This design was run with modified .lib files in place of the original ASAP7 PDK's. Gate delays, capacitances and power were changed (see the excerpt below), so these are not the results of the original ASAP7. The PDK's .lef, .gds and wire RC files are unchanged.

<file path="src/rtl/uart_lite_pkg.sv">
`default_nettype none
// ============================================================================
// Module   : uart_lite_pkg
// Purpose  : Shared parity-mode constants, receiver FSM encodings and helpers.
// Revision : 1.0
// ============================================================================
package uart_lite_pkg;

    localparam int PAR_NONE = 0;
    localparam int PAR_ODD  = 1;
    localparam int PAR_EVEN = 2;

    localparam logic [2:0] ST_IDLE  = 3'd0;
    localparam logic [2:0] ST_START = 3'd1;
    localparam logic [2:0] ST_DATA  = 3'd2;
    localparam logic [2:0] ST_PAR   = 3'd3;
    localparam logic [2:0] ST_STOP  = 3'd4;

    function automatic logic maj3(input logic a, input logic b, input logic c);
        return (a & b) | (a & c) | (b & c);
    endfunction

endpackage
`default_nettype wire

</file>
<file path="src/rtl/uart_sync.sv">
`default_nettype none
// ============================================================================
// Module   : uart_sync
// Purpose  : Two-flop synchronizer with a selectable reset value.
// Revision : 1.0
// ============================================================================
module uart_sync #(
    parameter logic RST_VAL = 1'b1
) (
    input  logic clk_i,
    input  logic rst_i,
    input  logic i_d,
    output logic o_q
);

    logic r_meta;
    logic r_sync;

    always_ff @(posedge clk_i) begin
        if (rst_i) begin
            r_meta <= RST_VAL;
            r_sync <= RST_VAL;
        end else begin
            r_meta <= i_d;
            r_sync <= r_meta;
        end
    end

    assign o_q = r_sync;

endmodule
`default_nettype wire

</file>
<file path="src/rtl/frame_recovery.sv">
`default_nettype none
// ============================================================================
// Module   : frame_recovery
// Purpose  : Oversampled asynchronous serial frame receiver with majority vote,
//            parity, framing and break detection.
// Revision : 1.0
// ============================================================================
module frame_recovery
    import uart_lite_pkg::*;
#(
    parameter int OVERSAMPLING = 16,
    parameter int DATA_BITS    = 8,
    parameter int PARITY       = 0,
    parameter int STOP_BITS    = 1
) (
    input  logic                 clk_i,
    input  logic                 rst_i,
    input  logic                 rx_i,
    output logic [DATA_BITS-1:0] data_o,
    output logic                 valid_o,
    output logic                 frame_err_o,
    output logic                 parity_err_o,
    output logic                 break_o
);

    localparam int c_CW = $clog2(OVERSAMPLING);
    localparam int c_IW = $clog2(DATA_BITS);
    localparam int c_M  = OVERSAMPLING / 2;

    localparam logic [c_CW-1:0] c_CNT_LAST = c_CW'(OVERSAMPLING - 1);
    localparam logic [c_CW-1:0] c_CNT_M0   = c_CW'(c_M - 1);
    localparam logic [c_CW-1:0] c_CNT_M    = c_CW'(c_M);
    localparam logic [c_CW-1:0] c_CNT_DEC  = c_CW'(c_M + 1);
    localparam logic [c_IW-1:0] c_IDX_LAST = c_IW'(DATA_BITS - 1);

    logic                 w_rx_s;
    logic                 r_rx_prev;
    logic [2:0]           r_state;
    logic [c_CW-1:0]      r_cnt;
    logic [c_IW-1:0]      r_bit_idx;
    logic                 r_stop_idx;
    logic                 r_s_a;
    logic                 r_s_b;
    logic [DATA_BITS-1:0] r_shift;
    logic                 r_par_bit;
    logic                 r_stop_err;
    logic                 r_any_one;

    logic [DATA_BITS-1:0] r_data;
    logic                 r_valid;
    logic                 r_frame_err;
    logic                 r_parity_err;
    logic                 r_break;

    logic w_vote;
    logic w_dec;
    logic w_wrap;
    logic w_fall;
    logic w_last_stop;
    logic w_frame_err;
    logic w_any;
    logic w_par_calc;
    logic w_parity_err;

    uart_sync #(
        .RST_VAL (1'b1)
    ) u_sync (
        .clk_i (clk_i),
        .rst_i (rst_i),
        .i_d   (rx_i),
        .o_q   (w_rx_s)
    );

    // Two earlier samples are held so the third arrives live on the decision cycle.
    assign w_vote      = maj3(r_s_a, r_s_b, w_rx_s);
    assign w_dec       = (r_cnt == c_CNT_DEC);
    assign w_wrap      = (r_cnt == c_CNT_LAST);
    assign w_fall      = r_rx_prev & ~w_rx_s;
    assign w_last_stop = (STOP_BITS == 1) ? 1'b1 : r_stop_idx;
    assign w_frame_err = r_stop_err | ~w_vote;
    assign w_any       = r_any_one | w_vote;
    assign w_par_calc  = (^r_shift) ^ r_par_bit;

    always_comb begin
        w_parity_err = 1'b0;
        if (PARITY == PAR_ODD) begin
            w_parity_err = ~w_par_calc;
        end else if (PARITY == PAR_EVEN) begin
            w_parity_err = w_par_calc;
        end else if (PARITY == PAR_NONE) begin
            w_parity_err = 1'b0;
        end
    end

    always_ff @(posedge clk_i) begin
        if (rst_i) begin
            r_rx_prev    <= 1'b1;
            r_state      <= ST_IDLE;
            r_cnt        <= '0;
            r_bit_idx    <= '0;
            r_stop_idx   <= 1'b0;
            r_s_a        <= 1'b1;
            r_s_b        <= 1'b1;
            r_shift      <= '0;
            r_par_bit    <= 1'b0;
            r_stop_err   <= 1'b0;
            r_any_one    <= 1'b0;
            r_data       <= '0;
            r_valid      <= 1'b0;
            r_frame_err  <= 1'b0;
            r_parity_err <= 1'b0;
            r_break      <= 1'b0;
        end else begin
            r_valid   <= 1'b0;
            r_rx_prev <= w_rx_s;

            if (r_cnt == c_CNT_M0) r_s_a <= w_rx_s;
            if (r_cnt == c_CNT_M)  r_s_b <= w_rx_s;

            if (r_state != ST_IDLE) begin
                r_cnt <= w_wrap ? '0 : r_cnt + 1'b1;
            end

            case (r_state)
                ST_IDLE: begin
                    // Edge-based arming: a line left low after a frame never restarts.
                    if (w_fall) begin
                        r_state    <= ST_START;
                        r_cnt      <= '0;
                        r_bit_idx  <= '0;
                        r_stop_idx <= 1'b0;
                        r_stop_err <= 1'b0;
                        r_any_one  <= 1'b0;
                        r_par_bit  <= 1'b0;
                    end
                end
                ST_START: begin
                    if (w_dec && w_vote) begin
                        r_state <= ST_IDLE;
                        r_cnt   <= '0;
                    end else if (w_wrap) begin
                        r_state <= ST_DATA;
                    end
                end
                ST_DATA: begin
                    if (w_dec) begin
                        r_shift   <= {w_vote, r_shift[DATA_BITS-1:1]};
                        r_any_one <= w_any;
                    end
                    if (w_wrap) begin
                        if (r_bit_idx == c_IDX_LAST) begin
                            r_state <= (PARITY != PAR_NONE) ? ST_PAR : ST_STOP;
                        end else begin
                            r_bit_idx <= r_bit_idx + 1'b1;
                        end
                    end
                end
                ST_PAR: begin
                    if (w_dec) begin
                        r_par_bit <= w_vote;
                        r_any_one <= w_any;
                    end
                    if (w_wrap) begin
                        r_state <= ST_STOP;
                    end
                end
                ST_STOP: begin
                    if (w_dec) begin
                        if (w_last_stop) begin
                            r_data       <= r_shift;
                            r_frame_err  <= w_frame_err;
                            r_parity_err <= w_parity_err;
                            r_break      <= ~w_any;
                            r_valid      <= 1'b1;
                            r_state      <= ST_IDLE;
                            r_cnt        <= '0;
                        end else begin
                            r_stop_err <= w_frame_err;
                            r_any_one  <= w_any;
                        end
                    end
                    if (w_wrap) begin
                        r_stop_idx <= 1'b1;
                    end
                end
                default: begin
                    r_state <= ST_IDLE;
                    r_cnt   <= '0;
                end
            endcase
        end
    end

    assign data_o       = r_data;
    assign valid_o      = r_valid;
    assign frame_err_o  = r_frame_err;
    assign parity_err_o = r_parity_err;
    assign break_o      = r_break;

endmodule
`default_nettype wire

</file>
<file path="config.mk">
export PLATFORM = asap7
export DESIGN_NAME = frame_recovery
export DESIGN_NICKNAME = d
export VERILOG_FILES = /design/src/rtl/uart_lite_pkg.sv /design/src/rtl/uart_sync.sv /design/src/rtl/frame_recovery.sv
export SDC_FILE = /design/constraint.sdc
export NUM_CORES = 1
export LEC_CHECK = 0
export ABC_AREA = 1
export BUFFER_PORTS_ARGS = -buffer_cell BUFx3_ASAP7_75t_R
export CORE_ASPECT_RATIO = 1.4
export CORE_UTILIZATION = 59
export CORNER = WC
export DETAILED_ROUTE_END_ITERATION = 10
export PLACE_DENSITY = 0.8
export SLEW_MARGIN = 20
export SYNTH_ARGS = -nofsm -noshare
export SYNTH_HDL_FRONTEND = slang
export SYNTH_SLANG_ARGS = --single-unit
export WC_NLDM_LIB_FILES = /design/modified/asap7sc7p5t_AO_RVT_SS_nldm_211120.lib /design/modified/asap7sc7p5t_INVBUF_RVT_SS_nldm_220122.lib /design/modified/asap7sc7p5t_OA_RVT_SS_nldm_211120.lib /design/modified/asap7sc7p5t_SIMPLE_RVT_SS_nldm_211120.lib /design/modified/asap7sc7p5t_SEQ_RVT_SS_nldm_220123.lib
</file>
<file path="constraint.sdc">
# times in ps, capacitances in fF
create_clock -name clk_i -period 410 [get_ports clk_i]
set_input_delay 82 -clock clk_i [delete_from_list [all_inputs] [get_ports clk_i]]
set_output_delay 82 -clock clk_i [all_outputs]
set_load 5 [all_outputs]
</file>
<file path="asap7_excerpts/config.mk">
# Excerpt of asap7/config.mk
# The design's config.mk overrides what is set with ?=.
export DONT_USE_CELLS          = *x1p*_ASAP7* *xp*_ASAP7*
export DONT_USE_CELLS          += SDF* ICG*
export IO_PLACER_H             ?= M4
export IO_PLACER_V             ?= M5
export MIN_ROUTING_LAYER       ?= M2
export MIN_CLK_ROUTING_LAYER   ?= M4
export MAX_ROUTING_LAYER       ?= M7
</file>
<file path="asap7_excerpts/tech.lef">
# Excerpt of asap7/lef/asap7_tech_1x_201209.lef
LAYER M1
  TYPE ROUTING ;
  DIRECTION VERTICAL ;
  PITCH 0.036 ;
  WIDTH 0.018 ;
END M1
LAYER M2
  TYPE ROUTING ;
  DIRECTION HORIZONTAL ;
  WIDTH 0.018 ;
  PITCH 0.045 0.036 ;
END M2
LAYER M3
  TYPE ROUTING ;
  DIRECTION VERTICAL ;
  PITCH 0.036 ;
  WIDTH 0.018 ;
END M3
LAYER M4
  TYPE ROUTING ;
  DIRECTION HORIZONTAL ;
  PITCH 0.048 ;
  WIDTH 0.024 ;
END M4
LAYER M5
  TYPE ROUTING ;
  DIRECTION VERTICAL ;
  PITCH 0.048 ;
  WIDTH 0.024 ;
END M5
LAYER M6
  TYPE ROUTING ;
  DIRECTION HORIZONTAL ;
  PITCH 0.064 ;
  WIDTH 0.032 ;
END M6
LAYER M7
  TYPE ROUTING ;
  DIRECTION VERTICAL ;
  PITCH 0.064 ;
  WIDTH 0.032 ;
  TYPE ROUTING ;
  DIRECTION VERTICAL ;
END M7
# Excerpt of asap7/lef/asap7sc7p5t_28_R_1x_220121a.lef
SITE asap7sc7p5t
  CLASS CORE ;
  SIZE 0.054 BY 0.270 ;
END asap7sc7p5t
</file>
<file path="asap7_excerpts/setRC.tcl">
# Excerpt of asap7/setRC.tcl
# kohm/um and fF/um, for estimates until the routed wires are extracted.
set_layer_rc -layer M2 -resistance 4.62311E-02 -capacitance 1.84542E-01
set_layer_rc -layer M3 -resistance 3.63251E-02 -capacitance 1.53955E-01
set_layer_rc -layer M4 -resistance 2.03083E-02 -capacitance 1.89434E-01
set_layer_rc -layer M5 -resistance 1.93005E-02 -capacitance 1.71593E-01
set_layer_rc -layer M6 -resistance 1.18619E-02 -capacitance 1.76146E-01
set_layer_rc -layer M7 -resistance 1.25311E-02 -capacitance 1.47030E-01
set_wire_rc -signal -resistance 3.23151E-02 -capacitance 1.73323E-01
set_wire_rc -clock -resistance 5.13971E-02 -capacitance 1.44549E-01
</file>
<file path="asap7_excerpts/modified/cells.lib">
/* modified .lib: these are not the original PDK's values */
/* An excerpt, not the whole library; the values are the modified ones that the flow read. Cells:
   for some kinds of gate, the type with the most total area after synthesis (run 1). It also covers
   part of the worst setup path after layout (run 1). Some of that path's arcs have their delay
   table, with only the index points near the path's slews and loads. Further tables are examples,
   with their first few index points only. All files have the units and conditions of the first.
   Everything else is left out. */
/* /design/modified/asap7sc7p5t_AO_RVT_SS_nldm_211120.lib (modified) */
library (asap7sc7p5t_AO_RVT_SS_nldm_211120) {
  delay_model : table_lookup;
  capacitive_load_unit (1,ff);
  leakage_power_unit : "1pW";
  time_unit : "1ps";
  voltage_unit : "1V";
  nom_voltage : 0.63;
  lu_table_template (delay_template_7x7_x1) {
    variable_1 : input_net_transition;
    variable_2 : total_output_net_capacitance;
  }
  power_lut_template (power_template_7x7_x1) {
    variable_1 : input_transition_time;
    variable_2 : total_output_net_capacitance;
  }
  cell (AOI21x1_ASAP7_75t_R) {
    area : 0.11664;
    leakage_power () {
      value : 1320.4;
    }
    pin (Y) {
      direction : output;
      function : "(!A1 * !B) + (!A2 * !B)";
      timing () {
        related_pin : "A1";
        timing_sense : negative_unate;
        timing_type : combinational;
        cell_fall (delay_template_7x7_x1) {
          index_1 ("40, 80, 160");
          index_2 ("1.44, 2.88, 5.76");
          values ( \
            "25.8594, 33.2549, 46.2031", \
            "34.3827, 44.3616, 60.2023", \
            "45.7561, 59.3654, 80.8236" \
          );
        }
      }
      internal_power () {
        related_pin : "B";
        when : "(!A1 * !A2)";
        rise_power (power_template_7x7_x1) {
          index_1 ("5, 10");
          index_2 ("0.36, 0.72, 1.44");
          values ( \
            "0.262854, 0.266073, 0.269204", \
            "0.258324, 0.260031, 0.264461" \
          );
        }
      }
    }
    pin (A1) {
      direction : input;
      capacitance : 0.854443;
      rise_capacitance : 0.847272;
      fall_capacitance : 0.854443;
    }
    pin (A2) {
      direction : input;
      capacitance : 0.734842;
      rise_capacitance : 0.734842;
      fall_capacitance : 0.732975;
    }
    pin (B) {
      direction : input;
      capacitance : 0.88507;
      rise_capacitance : 0.88507;
      fall_capacitance : 0.883319;
    }
  }
}
/* /design/modified/asap7sc7p5t_INVBUF_RVT_SS_nldm_220122.lib (modified) */
library (asap7sc7p5t_INVBUF_RVT_SS_nldm_211120) {
  lu_table_template (delay_template_7x7_x1) {
    variable_1 : input_net_transition;
    variable_2 : total_output_net_capacitance;
  }
  cell (BUFx2_ASAP7_75t_R) {
    area : 0.0729;
    leakage_power () {
      value : 1621.87;
    }
    pin (Y) {
      direction : output;
      function : "A";
      timing () {
        related_pin : "A";
        timing_sense : positive_unate;
        timing_type : combinational;
        cell_rise (delay_template_7x7_x1) {
          index_1 ("5, 10");
          index_2 ("1.44, 2.88");
          values ( \
            "22.2105, 27.0314", \
            "23.9368, 28.7793" \
          );
        }
      }
    }
    pin (A) {
      direction : input;
      capacitance : 0.390005;
      rise_capacitance : 0.390005;
      fall_capacitance : 0.389909;
    }
  }
  cell (INVx1_ASAP7_75t_R) {
    area : 0.04374;
    leakage_power () {
      value : 304.078;
    }
    pin (Y) {
      direction : output;
      function : "!A";
    }
    pin (A) {
      direction : input;
      capacitance : 0.428287;
      rise_capacitance : 0.428287;
      fall_capacitance : 0.427803;
    }
  }
  cell (INVx4_ASAP7_75t_R) {
    area : 0.08748;
    pin (Y) {
      direction : output;
      function : "!A";
      timing () {
        related_pin : "A";
        timing_sense : negative_unate;
        timing_type : combinational;
        cell_rise (delay_template_7x7_x1) {
          index_1 ("20, 40, 80, 160");
          index_2 ("2.88, 5.76, 11.52");
          values ( \
            "17.5613, 23.5742, 34.8357", \
            "23.2494, 31.5308, 43.9461", \
            "30.6739, 42.2962, 59.5704", \
            "40.1076, 55.94, 80.1056" \
          );
        }
      }
    }
    pin (A) {
      direction : input;
      capacitance : 1.6065;
      rise_capacitance : 1.6065;
      fall_capacitance : 1.60508;
    }
  }
}
/* /design/modified/asap7sc7p5t_OA_RVT_SS_nldm_211120.lib (modified) */
library (asap7sc7p5t_OA_RVT_SS_nldm_211120) {
  lu_table_template (delay_template_7x7_x1) {
    variable_1 : input_net_transition;
    variable_2 : total_output_net_capacitance;
  }
  cell (OAI21x1_ASAP7_75t_R) {
    area : 0.11664;
    leakage_power () {
      value : 1775.57;
    }
    pin (Y) {
      direction : output;
      function : "(!A1 * !A2) + (!B)";
      timing () {
        related_pin : "A1";
        timing_sense : negative_unate;
        timing_type : combinational;
        cell_rise (delay_template_7x7_x1) {
          index_1 ("5, 10");
          index_2 ("0.72, 1.44, 2.88");
          values ( \
            "20.2502, 26.5163, 38.8561", \
            "22.1407, 28.377, 40.8055" \
          );
        }
      }
    }
    pin (A1) {
      direction : input;
      capacitance : 0.719768;
      rise_capacitance : 0.719768;
      fall_capacitance : 0.712936;
    }
    pin (A2) {
      direction : input;
      capacitance : 0.612057;
      rise_capacitance : 0.612057;
      fall_capacitance : 0.610749;
    }
    pin (B) {
      direction : input;
      capacitance : 0.817292;
      rise_capacitance : 0.816648;
      fall_capacitance : 0.817292;
    }
  }
}
/* /design/modified/asap7sc7p5t_SIMPLE_RVT_SS_nldm_211120.lib (modified) */
library (asap7sc7p5t_SIMPLE_RVT_SS_nldm_211120) {
  lu_table_template (delay_template_7x7_x1) {
    variable_1 : input_net_transition;
    variable_2 : total_output_net_capacitance;
  }
  power_lut_template (power_template_7x7_x1) {
    variable_1 : input_transition_time;
    variable_2 : total_output_net_capacitance;
  }
  cell (AND3x1_ASAP7_75t_R) {
    area : 0.08748;
    leakage_power () {
      value : 859.446;
    }
    pin (Y) {
      direction : output;
      function : "(A * B * C)";
      timing () {
        related_pin : "C";
        timing_sense : positive_unate;
        timing_type : combinational;
        cell_rise (delay_template_7x7_x1) {
          index_1 ("10, 20, 40");
          index_2 ("0.72, 1.44");
          values ( \
            "27.5965, 32.1965", \
            "29.2176, 33.7962", \
            "32.1624, 36.7588" \
          );
        }
      }
    }
    pin (A) {
      direction : input;
      capacitance : 0.488315;
      rise_capacitance : 0.486871;
      fall_capacitance : 0.488315;
    }
    pin (B) {
      direction : input;
      capacitance : 0.454908;
      rise_capacitance : 0.454908;
      fall_capacitance : 0.446766;
    }
    pin (C) {
      direction : input;
      capacitance : 0.454205;
      rise_capacitance : 0.454205;
      fall_capacitance : 0.444489;
    }
  }
  cell (NAND2x1_ASAP7_75t_R) {
    area : 0.08748;
    leakage_power () {
      value : 683.333;
    }
    pin (Y) {
      direction : output;
      function : "(!A) + (!B)";
      internal_power () {
        related_pin : "B";
        rise_power (power_template_7x7_x1) {
          index_1 ("5, 10");
          index_2 ("0.72, 1.44, 2.88");
          values ( \
            "0.178059, 0.183629, 0.18768", \
            "0.170746, 0.17772, 0.18255" \
          );
        }
      }
    }
    pin (A) {
      direction : input;
      capacitance : 0.702923;
      rise_capacitance : 0.702923;
      fall_capacitance : 0.678239;
    }
    pin (B) {
      direction : input;
      capacitance : 0.702577;
      rise_capacitance : 0.702508;
      fall_capacitance : 0.702577;
    }
  }
  cell (NAND2x2_ASAP7_75t_R) {
    area : 0.1458;
    pin (Y) {
      direction : output;
      function : "(!A) + (!B)";
      timing () {
        related_pin : "B";
        timing_sense : negative_unate;
        timing_type : combinational;
        cell_rise (delay_template_7x7_x1) {
          index_1 ("20, 40, 80, 160");
          index_2 ("1.44, 2.88");
          values ( \
            "21.4247, 27.2202", \
            "28.1552, 35.7888", \
            "37.5461, 47.7971", \
            "50.286, 64.5548" \
          );
        }
      }
    }
    pin (A) {
      direction : input;
      capacitance : 1.36133;
      rise_capacitance : 1.36133;
      fall_capacitance : 1.31505;
    }
    pin (B) {
      direction : input;
      capacitance : 1.45232;
      rise_capacitance : 1.45232;
      fall_capacitance : 1.45057;
    }
  }
  cell (NOR2x1_ASAP7_75t_R) {
    area : 0.08748;
    leakage_power () {
      value : 689.79;
    }
    pin (Y) {
      direction : output;
      function : "(!A * !B)";
      timing () {
        related_pin : "A";
        timing_sense : negative_unate;
        timing_type : combinational;
        cell_rise (delay_template_7x7_x1) {
          index_1 ("5, 10, 20");
          index_2 ("0.72, 1.44, 2.88");
          values ( \
            "14.9208, 19.8964, 29.739", \
            "16.6672, 21.6797, 31.5628", \
            "19.6904, 24.7403, 34.6835" \
          );
        }
      }
    }
    pin (A) {
      direction : input;
      capacitance : 0.846185;
      rise_capacitance : 0.821783;
      fall_capacitance : 0.846185;
    }
    pin (B) {
      direction : input;
      capacitance : 0.860089;
      rise_capacitance : 0.860089;
      fall_capacitance : 0.858538;
    }
  }
  cell (OR2x2_ASAP7_75t_R) {
    area : 0.08748;
    pin (Y) {
      direction : output;
      function : "(A) + (B)";
      timing () {
        related_pin : "B";
        timing_sense : positive_unate;
        timing_type : combinational;
        cell_rise (delay_template_7x7_x1) {
          index_1 ("20, 40, 80");
          index_2 ("1.44, 2.88");
          values ( \
            "25.3333, 29.711", \
            "31.0284, 35.3899", \
            "39.663, 44.2107" \
          );
        }
      }
    }
    pin (A) {
      direction : input;
      capacitance : 0.402079;
      rise_capacitance : 0.394947;
      fall_capacitance : 0.402079;
    }
    pin (B) {
      direction : input;
      capacitance : 0.413798;
      rise_capacitance : 0.413798;
      fall_capacitance : 0.412943;
    }
  }
  cell (OR3x1_ASAP7_75t_R) {
    area : 0.08748;
    leakage_power () {
      value : 997.444;
    }
    pin (Y) {
      direction : output;
      function : "(A) + (B) + (C)";
    }
    pin (A) {
      direction : input;
      capacitance : 0.466802;
      rise_capacitance : 0.466802;
      fall_capacitance : 0.466173;
    }
    pin (B) {
      direction : input;
      capacitance : 0.434268;
      rise_capacitance : 0.428663;
      fall_capacitance : 0.434268;
    }
    pin (C) {
      direction : input;
      capacitance : 0.43471;
      rise_capacitance : 0.427116;
      fall_capacitance : 0.43471;
    }
  }
  cell (TIELOx1_ASAP7_75t_R) {
    area : 0.04374;
    leakage_power () {
      value : 1.46581;
    }
    pin (L) {
      direction : output;
      function : "0";
    }
  }
  cell (XOR2x1_ASAP7_75t_R) {
    area : 0.17496;
    leakage_power () {
      value : 2257.19;
    }
    pin (Y) {
      direction : output;
      function : "(A * !B) + (!A * B)";
      timing () {
        related_pin : "A";
        timing_sense : positive_unate;
        timing_type : combinational;
        when : "!B";
        cell_rise (delay_template_7x7_x1) {
          index_1 ("5, 10");
          index_2 ("0.72, 1.44, 2.88");
          values ( \
            "27.0017, 32.4736, 42.9152", \
            "28.9582, 34.4278, 44.8636" \
          );
        }
      }
    }
    pin (A) {
      direction : input;
      capacitance : 1.25275;
      rise_capacitance : 1.25275;
      fall_capacitance : 1.23823;
    }
    pin (B) {
      direction : input;
      capacitance : 1.25959;
      rise_capacitance : 1.25959;
      fall_capacitance : 1.21829;
    }
  }
}
/* /design/modified/asap7sc7p5t_SEQ_RVT_SS_nldm_220123.lib (modified) */
library (asap7sc7p5t_SEQ_RVT_SS_nldm_220123) {
  lu_table_template (delay_template_7x7) {
    variable_1 : input_net_transition;
    variable_2 : total_output_net_capacitance;
  }
  power_lut_template (passive_power_template_7x1) {
    variable_1 : input_transition_time;
  }
  cell (DFFHQNx1_ASAP7_75t_R) {
    area : 0.2916;
    leakage_power () {
      value : 2738.97;
    }
    pin (QN) {
      direction : output;
      function : "IQN";
      timing () {
        related_pin : "CLK";
        timing_sense : non_unate;
        timing_type : rising_edge;
        cell_fall (delay_template_7x7) {
          index_1 ("10, 20, 40");
          index_2 ("1.44, 2.88, 5.76");
          values ( \
            "79.8507, 93.0726, 112.308", \
            "83.5057, 96.718, 115.961", \
            "90.4016, 103.617, 122.863" \
          );
        }
      }
    }
    pin (CLK) {
      direction : input;
      capacitance : 0.348378;
      rise_capacitance : 0.348322;
      fall_capacitance : 0.348378;
      internal_power () {
        when : "(!D * !QN)";
        fall_power (passive_power_template_7x1) {
          index_1 ("5, 10");
          values ( \
            "0.365555, 0.363851" \
          );
        }
      }
    }
    pin (D) {
      direction : input;
      capacitance : 0.409286;
      rise_capacitance : 0.409286;
      fall_capacitance : 0.404552;
    }
    ff (IQN,IQNN) {
      clocked_on : "CLK";
      next_state : "!D";
    }
  }
}
</file>
# results with the modified .lib
# The excerpt's cells in the synthesized netlist (run 1)

Cells by type:

| cell type                     | number | total area (um2) |
|---|---|---|
| DFFHQNx1                      | 35     | 10.206 |
| AOI21x1                       | 29     | 3.383 |
| NAND2x1                       | 13     | 1.137 |
| INVx1                         | 24     | 1.050 |
| OAI21x1                       | 9      | 1.050 |
| AND3x1                        | 8      | 0.700 |
| NOR2x1                        | 6      | 0.525 |
| OR3x1                         | 5      | 0.437 |
| BUFx2                         | 5      | 0.364 |
| OR2x2                         | 4      | 0.350 |
| INVx4                         | 2      | 0.175 |
| XOR2x1                        | 1      | 0.175 |
| NAND2x2                       | 1      | 0.146 |
| TIELOx1                       | 1      | 0.044 |
| types not in the excerpt (16) | 55     | 5.905 |
| total                         | 198    | 25.646 |

# Worst setup path after layout (run 1), arc by arc

Extracted parasitics: loads include the wires, and delays are computed at the effective capacitance, not at the whole load.

Path type: reg-to-reg
Clock arrival at the launching flip-flop: 61.4 ps

Arcs:

| cell type | timing arc | edge in and out | wire delay to the input (ps) | input transition (ps) | fanout | output load (fF) | cell delay (ps) | arrival at the output (ps) |
|---|---|---|---|---|---|---|---|---|
| DFFHQNx1  | CLK to QN  | rise to fall    | 0.0                          | 36.9                  | 5      | 5.13             | 117.3           | 178.7 |
| INVx4     | A to Y     | fall to rise    | 0.6                          | 79.8                  | 5      | 3.70             | 33.8            | 213.1 |
| AND3x1    | A to Y     | rise to rise    | 0.2                          | 42.1                  | 8      | 5.06             | 56.8            | 270.1 |
| AOI21x1   | A1 to Y    | rise to fall    | 0.9                          | 65.0                  | 4      | 3.57             | 43.6            | 314.6 |
| NAND2x2   | B to Y     | fall to rise    | 0.3                          | 52.6                  | 4      | 2.55             | 37.6            | 352.4 |
| OR2x2     | B to Y     | rise to rise    | 0.2                          | 41.6                  | 2      | 1.42             | 31.3            | 383.9 |
| AND3x1    | C to Y     | rise to rise    | 0.1                          | 15.1                  | 1      | 0.64             | 27.9            | 411.8 |

Arrival time: 411.9 ps
Required time: 453.5 ps
Slack: 41.7 ps

# results with the modified .lib
==> metrics.txt, run 1 <==
reg-to-reg endpoint=r_bit_idx[0]; P_leak=277 nW; commonest non-fill, non-tap cell in the layout=DFFHQNx1; ranking of synthesized cells by area=DFFHQNx1 (40%), AOI21x1 (13%), AO21x1 (8.2%); power consumption=roughly 0.12 mW; antenna viol nets, final=0; IO Count=15; PD cells=4400 nW/um^2; # fillers=221; status=finished, final reports clean; number of global-route vias before repair=1665; CTS Buffer Depth=2; diode count=0; GRT Resource Usage Total=6.96%; mean area per synthesized cell=0.130 um^2; Worst Hold End=u_sync.r_meta; Worst-path clk slew=37 ps; area of the core=41.6 um^2; fmax=roughly 2700 MHz; M3 WL=232 um; M2 Wirelength=127 um; hold_buf cts=0; Sw Ratio=26.0%; fraction of layout cells with a size suffix above 1=23.1%; finished layout cell area=28.3 um^2; die span in x=7.57 um; Final Critical Period=368 ps; CTS resizes=0; synthesis warning total=1; FP Rows=28; clock skew=5.50 ps; largest net degree at the start of global routing=26; starting density of the core=61.6%; Total Routed Length=between 300 and 400 um; combinational share of power=15.3%; placed cell areas=roughly 28 um^2; Fin. Hold Viols=0; CTS Buf Count=5; slowest cell on the critical path=DFFHQNx1; Residual DRC=0; GPL Wtd Cong=0.491; crit path kind=flop to flop; area of the multi-input gates=around 13 um^2; reg-to-reg slack, setup=42 ps; CP Depth=6; die area=74.2 um^2; register area share after synthesis=39.8%; DPL Wire Length=between 300 and 400 um; Critical path buffers and inverters=1; FF-to-FF Start=r_state[1]; area of the mapped netlist=roughly 26 um^2; Post-Synthesis Cells=198; CTS tree=done; Worst Tran Pin Value=126 ps; # H-tree levels=2; I/O Buffers=13; post-synth top area share=39.8%; wire per inst=1.46 um; CP Cell Sequence=INVx4 -> AND3x1 -> AOI21x1 -> NAND2x2 -> OR2x2 -> AND3x1; HP Class=input port to flop; critical path required time=454 ps; Setup Buffers After CTS=0; RSZ-0062 raised after global routing=false; vias=1577; number of DRC markers in iteration 0=15; top cell family by delay on the critical path=simple AND/OR/NAND/NOR gates; WHS Path Cells=2; synth unique cells=30; WL M4=19 um; nets=between 200 and 250; Seq cells post-synth=35; Synthesized Nets=201; startpoint types=flop; maximum vdd drop=2.28 mV; Tcrit/Tclk final=between 80 and 90%; internal power=slightly above 0.09 mW; R2R cell count=6; Net Sw Power=~0.032 mW; most frequent cells in the layout=DFFHQNx1 (35), AOI21x1 (29), INVx1 (24), AO21x1 (24); CP Max Fanout=8; share of power burned in registers=a little over half; Rel. slew slack=60.7%; global-route wire length before repair=between 600 and 700 um; Seq. cell area=about 10 um^2; Max Slew Vio Count=0; Via density=5.88; grt ovf=0; largest area contributor in the netlist=DFFHQNx1; Most Frequent Cell on Critical Path=AND3x1; Setup TNS=0 ps; Root Driver=BUFx2; Worst setup EP type=flop; reported max-cap violation count=0; Clock Latency Late Sink=62 ps; CTS Sinks=35; Clock Power Share=30.3%; max incr delay on CP=117 ps; Setup violations, final=0; Worst Path Arrival=412 ps; die height=9.80 um; Area Growth Syn to Fin=10.5%; drt first pass iters=2; worst hold start=rx_i
-- layout make-up --
type / instances / area share, %
multi-input cells: 123 / 45.8
flip-flops and latches: 35 / 36.0
well taps: 56 / 5.76
inverters: 30 / 5.20
repair buffers: 15 / 5.04
clock buffers: 7 / 1.80
clock inverters: 1 / 0.257
tie cells: 1 / 0.154
-- logic make-up after synthesis --
kind of cell | after synthesis | share of synthesized area, %
buf+inv | 39 | 9.44
other cells | 1 | 0.171
simple gates | 50 | 18.8
compound gates | 71 | 30.5
flops | 35 | 39.8
xor+xnor | 2 | 1.31
-- worst max path at each step --
stage | from | end | slack, ps
2_1_floorplan | r_state[1] | r_bit_idx[2] | 76
3_3_place_gp | r_state[1] | r_state[1] | 59
5_1_grt | r_state[1] | r_state[1] | 24
4_1_cts | r_state[1] | r_bit_idx[0] | 43
3_5_place_dp | r_state[1] | r_bit_idx[0] | 44
6_report | r_state[1] | r_bit_idx[0] | 42
-- Yosys cell counts --
| cell type | number |
|---|---|
| OAI21x1 | 9 |
| XOR2x1 | 1 |
| AND3x1 | 8 |
| AOI211x1 | 3 |
| DFFHQNx1 | 35 |
| AOI21x1 | 29 |
| BUFx2 | 5 |
| OA21x2 | 4 |
| INVx1 | 24 |
| INVx3 | 1 |
| AOI22x1 | 1 |
| TIELOx1 | 1 |
| BUFx6f | 1 |
| BUFx3 | 2 |
| OR4x1 | 1 |
| AOI221x1 | 1 |
| AND2x4 | 2 |
| BUFx12f | 1 |
| AND2x2 | 7 |
| AND3x4 | 1 |
| XOR2x2 | 1 |
| NOR2x1 | 6 |
| INVx2 | 3 |
| NAND3x1 | 2 |
| AO21x1 | 24 |
| OR3x1 | 5 |
| NAND2x2 | 1 |
| NAND2x1 | 13 |
| INVx4 | 2 |
| OR2x2 | 4 |
-- layer usage --
metal / vias up / part of all wire, % / GRT usage, %
M6: 0 / 0 / 0
M1: 671 / - / -
M2: 852 / 33 / 12.6
M5: 0 / 2.8 / 2.13
M3: 42 / 59 / 16.3
M4: 12 / 4.9 / 2.21
M7: - / 0 / 0
-- metrics by stage --
step           util (%)  hold WS [ps]  std cells  setup WS (ps)
6_report           68.1          39.7        268           41.7
3_5_place_dp       66.7          71.7        260           44.0
3_3_place_gp       66.7          70.6        260           59.4
5_1_grt            68.1          33.3        268           24.4
4_1_cts            68.1          37.9        268           42.6
2_1_floorplan         -          68.4        198           76.4
-- power groups by stage --
stage	logic, mW	clock network, mW	registers (mW)
5_1_grt	0.0199	0.0409	0.0679
4_1_cts	0.0191	0.0386	0.0679
3_5_place_dp	0.0190	0	0.0705
3_3_place_gp	0.0187	0	0.0704
6_report	0.0191	0.0378	0.0679
2_1_floorplan	0.0203	0	0.0697
-- state kept, by name, indices dropped and copies added (netlist names) --
signal and count:
break_o 1, data_o 8, frame_err_o 1, r_any_one 1
r_bit_idx 3, r_cnt 4, r_rx_prev 1, r_s_a 1
r_s_b 1, r_shift 8, r_state 3, u_sync.o_q 1
u_sync.r_meta 1, valid_o 1
Note: power is estimated with default switching activity, not from simulation.
==> inputs of run 2 (changes only) <==
--- a/config.mk
+++ b/config.mk
@@ -7,7 +7,6 @@
 export LEC_CHECK = 0
 export ABC_AREA = 1
 export BUFFER_PORTS_ARGS = -buffer_cell BUFx3_ASAP7_75t_R
-export CORE_ASPECT_RATIO = 1.4
 export CORE_UTILIZATION = 59
 export CORNER = WC
 export DETAILED_ROUTE_END_ITERATION = 10
# results with the modified .lib
==> metrics.txt, run 2 (same netlist as run 1, synthesis figures left out) <==
die area=73.8 um^2; M2 Wirelength=164 um; Rel. slew slack=62.3%; wire per inst=between 1.5 and 2 um; placed cell areas=~28 um^2; maximum vdd drop=2.30 mV; most frequent cells in the layout=DFFHQNx1 (35), AOI21x1 (29), INVx1 (24), AO21x1 (24); M4 Use GR=under 10%; CTS resizes=0; CTS Buf Count=5; Setup violations, final=0; placed insts=between 200 and 300; max incr delay on CP=around 120 ps; antenna viol nets, final=0; clock skew=5.93 ps; commonest non-fill, non-tap cell in the layout=DFFHQNx1; reported max-cap violation count=0; final worst slack=approximately 36 ps; nets=214; M3 Track Usage GR=approximately 14%; global-route wire length before repair=714 um; starting density of the core=60.6%; HP Class=input port to flop; Root Driver=BUFx2; Max Slew Vio Count=0; RSZ-0062 raised after global routing=false; IO Count=15; top cell family by delay on the critical path=simple AND/OR/NAND/NOR gates; FP Rows=24; drt first pass iters=2; Fin. Hold Viols=0; Most Frequent Cell on Critical Path=AND3x1; Critical path buffers and inverters=1; WL M4=32 um; number of DRC markers in iteration 0=59; Residual DRC=0; Final Critical Period=374 ps; CP Max Fanout=8; CTS Sinks=35; crit path kind=flop to flop; DPL Wire Length=300 um; die span in x=8.59 um; grt ovf=0; Area Growth Syn to Fin=12.6%; most used routing layer in global routing=M2; P_leak=295 nW; CTS Buffer Depth=2; CTS tree=done; final hold slack=34.4 ps; startpoint types=flop; Total Routed Length=404 um; Worst setup EP type=flop; vias=1639; Via density=6.30; Worst Path Arrival=around 420 ps; M2 Use GR=between 10% and 20%; status=finished, final reports clean; area of the core=42.3 um^2; Tcrit/Tclk final=91.2%; M3 WL=about 200 um; post-place setup slack=38.0 ps; # H-tree levels=2; Setup Buffers After CTS=0; Worst-path clk slew=between 40 and 50 ps; critical path required time=457 ps; slowest cell on the critical path=DFFHQNx1; diode count=0; Setup TNS=0 ps; Clock Latency Late Sink=66 ps; largest net degree at the start of global routing=26; fraction of layout cells with a size suffix above 1=23.1%; PD cells=5940 nW/um^2; CP Cell Sequence=INVx4 -> AND3x1 -> AOI21x1 -> NAND2x2 -> OR2x2 -> AND3x1; die height=approximately 8.6 um; GPL Wtd Cong=0.501; number of global-route vias before repair=between 1500 and 2000; fmax=2670 MHz; I/O Buffers=13; hold_buf cts=0; Worst Tran Pin Value=between 100 and 150 ps; Finished Layout Cells=260; GRT Resource Usage Total=7.38%; finished layout cell area=28.9 um^2
==> run 2: power breakdown <==
part           switching (mW)  total, mW  internal (mW)
registers             0.00185     0.0677         0.0658
logic                  0.0101     0.0192        0.00890
clock network          0.0249     0.0848         0.0599
==> run 2: area by class of cell <==
| cell class | instances | area, um^2 |
|---|---|---|
| inverter | 30 | 1.47 |
| multi-input combinational | 123 | 13.0 |
| clock buffer | 7 | 1.24 |
| tie | 1 | 0.0437 |
| fill | 233 | 13.5 |
| clock inverter | 1 | 0.117 |
| tap | 48 | 1.40 |
| sequential | 35 | 10.2 |
| timing repair buffer | 15 | 1.43 |
==> run 2: final timing paths <==
kind,startpoint,to,slack (ps),cells after the start
setup / recovery,r_state[1],r_bit_idx[0],36,6
hold / removal,rx_i,u_sync.r_meta,34,2
setup reg to reg,r_state[1],r_bit_idx[0],36,6
hold reg to reg,u_sync.r_meta,u_sync.o_q,71,1
==> run 2: routing by layer <==
layer / part of all wire, % / vias to the layer above
M1: - / 671
M2: 41 / 878
M3: 50 / 77
M4: 7.9 / 13
M5: 1.5 / 0
M6: 0 / 0
M7: 0 / -
==> run 2: metrics by stage <==
stage | power (mW) | utilization [%]
after floorplan | 0.0900 | -
after global placement | 0.0892 | 65.0
after detailed placement | 0.0896 | 65.0
after CTS | 0.172 | 68.2
after global routing | 0.175 | 68.2
final | 0.172 | 68.2
==> run 2: worst register-to-register path: stages, from the launching register on <==
cell and delay, ps:
DFFHQNx1 117, INVx4 33, AND3x1 61, AOI21x1 47, NAND2x2 39, OR2x2 32, AND3x1 27
==> inputs of run 3 (changes only) <==
--- a/config.mk
+++ b/config.mk
@@ -7,6 +7,7 @@
 export LEC_CHECK = 0
 export ABC_AREA = 1
 export BUFFER_PORTS_ARGS = -buffer_cell BUFx3_ASAP7_75t_R
+export CORE_ASPECT_RATIO = 1.25
 export CORE_UTILIZATION = 59
 export CORNER = WC
 export DETAILED_ROUTE_END_ITERATION = 10
# results with the modified .lib
==> metrics.txt, run 3 (same netlist as run 1, synthesis figures left out) <==
diode count=0; Area Growth Syn to Fin=11.1%; Worst-path clk slew=around 46 ps; Worst Hold End=u_sync.r_meta; Worst setup EP type=flop; number of DRC markers in iteration 0=12; FF-to-FF Start=r_state[1]; Tcrit/Tclk final=93.2%; Total Routed Length=just over 400 um; P_leak=283 nW; Most Frequent Cell on Critical Path=AND3x1; CTS Sinks=35; power consumption=between 0.1 and 0.15 mW; Max Slew Vio Count=0; Final Critical Period=382 ps; most frequent cells in the layout=DFFHQNx1 (35), AOI21x1 (29), INVx1 (24), AO21x1 (24); status=finished, final reports clean; global-route wire length before repair=around 700 um; GRT Resource Usage Total=under 10%; final worst slack=between 20 and 30 ps; wire per inst=1.52 um; # fillers=236; PD cells=4490 nW/um^2; number of global-route vias before repair=approximately 1600; die area=74.0 um^2; max incr delay on CP=118 ps; Critical path buffers and inverters=1; fraction of layout cells with a size suffix above 1=between 20% and 30%; vias=1627; fmax=~2600 MHz; Via density=6.09; hold_buf cts=0; reg-to-reg slack, setup=approximately 28 ps; commonest non-fill, non-tap cell in the layout=DFFHQNx1; CP Max Fanout=8; FP Rows=27; nets=215; top cell family by delay on the critical path=simple AND/OR/NAND/NOR gates; Clock Latency Late Sink=67 ps; Fin. Hold Viols=0; M3 WL=between 200 and 250 um; reg-to-reg endpoint=r_bit_idx[0]; Setup TNS=0 ps; RSZ-0062 raised after global routing=false; critical path required time=~460 ps; largest net degree at the start of global routing=26; clock skew=6.75 ps; slowest cell on the critical path=DFFHQNx1; drt first pass iters=2; crit path kind=flop to flop; CP Cell Sequence=INVx4 -> AND3x1 -> AOI21x1 -> NAND2x2 -> OR2x2 -> AND3x1; final hold slack=32.3 ps; startpoint types=flop; starting density of the core=60.3%; GPL Wtd Cong=around 0.52; HP Class=input port to flop; worst hold start=rx_i; Setup violations, final=0; Rel. slew slack=between 60% and 70%; CTS Buffer Depth=2; # H-tree levels=2; CTS resizes=0; grt ovf=0; Residual DRC=0; WHS Path Cells=2; Worst Tran Pin Value=122 ps; reported max-cap violation count=0; WL M4=26 um; M2 Wirelength=136 um; I/O Buffers=13; IO Count=15; die span in x=7.90 um; die height=9.37 um; Worst Path Arrival=428 ps; DPL Wire Length=~310 um; R2R cell count=6; antenna viol nets, final=0; CTS Buf Count=5; post-place setup slack=39.0 ps; Setup Buffers After CTS=0; maximum vdd drop=2.41 mV; CTS tree=done; Root Driver=BUFx2; area of the core=42.5 um^2
-- run 3: through the flow --
step / area, um^2 / cells / util, %
after floorplan: 25.6 / 198 / -
after global placement: 27.8 / 259 / 65.5
after detailed placement: 27.8 / 259 / 65.5
after CTS: 28.5 / 267 / 67.0
after global routing: 28.5 / 267 / 67.0
final: 28.5 / 267 / 67.0
-- run 3: cell type report --
class,count,area [um^2],share of cell area [%]
multi-input cells,123,13.0,45.5
flip-flops and latches,35,10.2,35.8
repair buffers,16,1.57,5.52
well taps,54,1.57,5.52
inverters,30,1.47,5.17
clock buffers,5,0.365,1.28
clock inverters,3,0.292,1.02
tie cells,1,0.0437,0.153
-- run 3: worst max path at each step --
stage	from	endpoint	slack, ps	cells past startpoint
3_5_place_dp	r_state[1]	r_bit_idx[0]	39	6
3_3_place_gp	r_state[1]	r_state[1]	47	6
5_1_grt	r_state[1]	r_bit_idx[1]	16	6
6_report	r_state[1]	r_bit_idx[0]	28	6
4_1_cts	r_state[1]	r_bit_idx[0]	32	6
2_1_floorplan	r_state[1]	r_bit_idx[2]	76	7
-- run 3: where the power goes --
part / switching, mW / leakage, nW / internal, mW
Sequential: 0.00182 / 80.2 / 0.0658
Clock: 0.0247 / 6.18 / 0.0163
Combinational: 0.0101 / 197 / 0.00890
Total: 0.0367 / 283 / 0.0909
-- run 3: metal layers --
metal  vias up  GRT usage (%)  share of wire, %
M1         673              -                 -
M2         876           14.1                33
M3          64           16.0                56
M4          14           2.46               6.4
M5           0           3.15               3.4
M6           0              0                 0
M7           -              0                 0
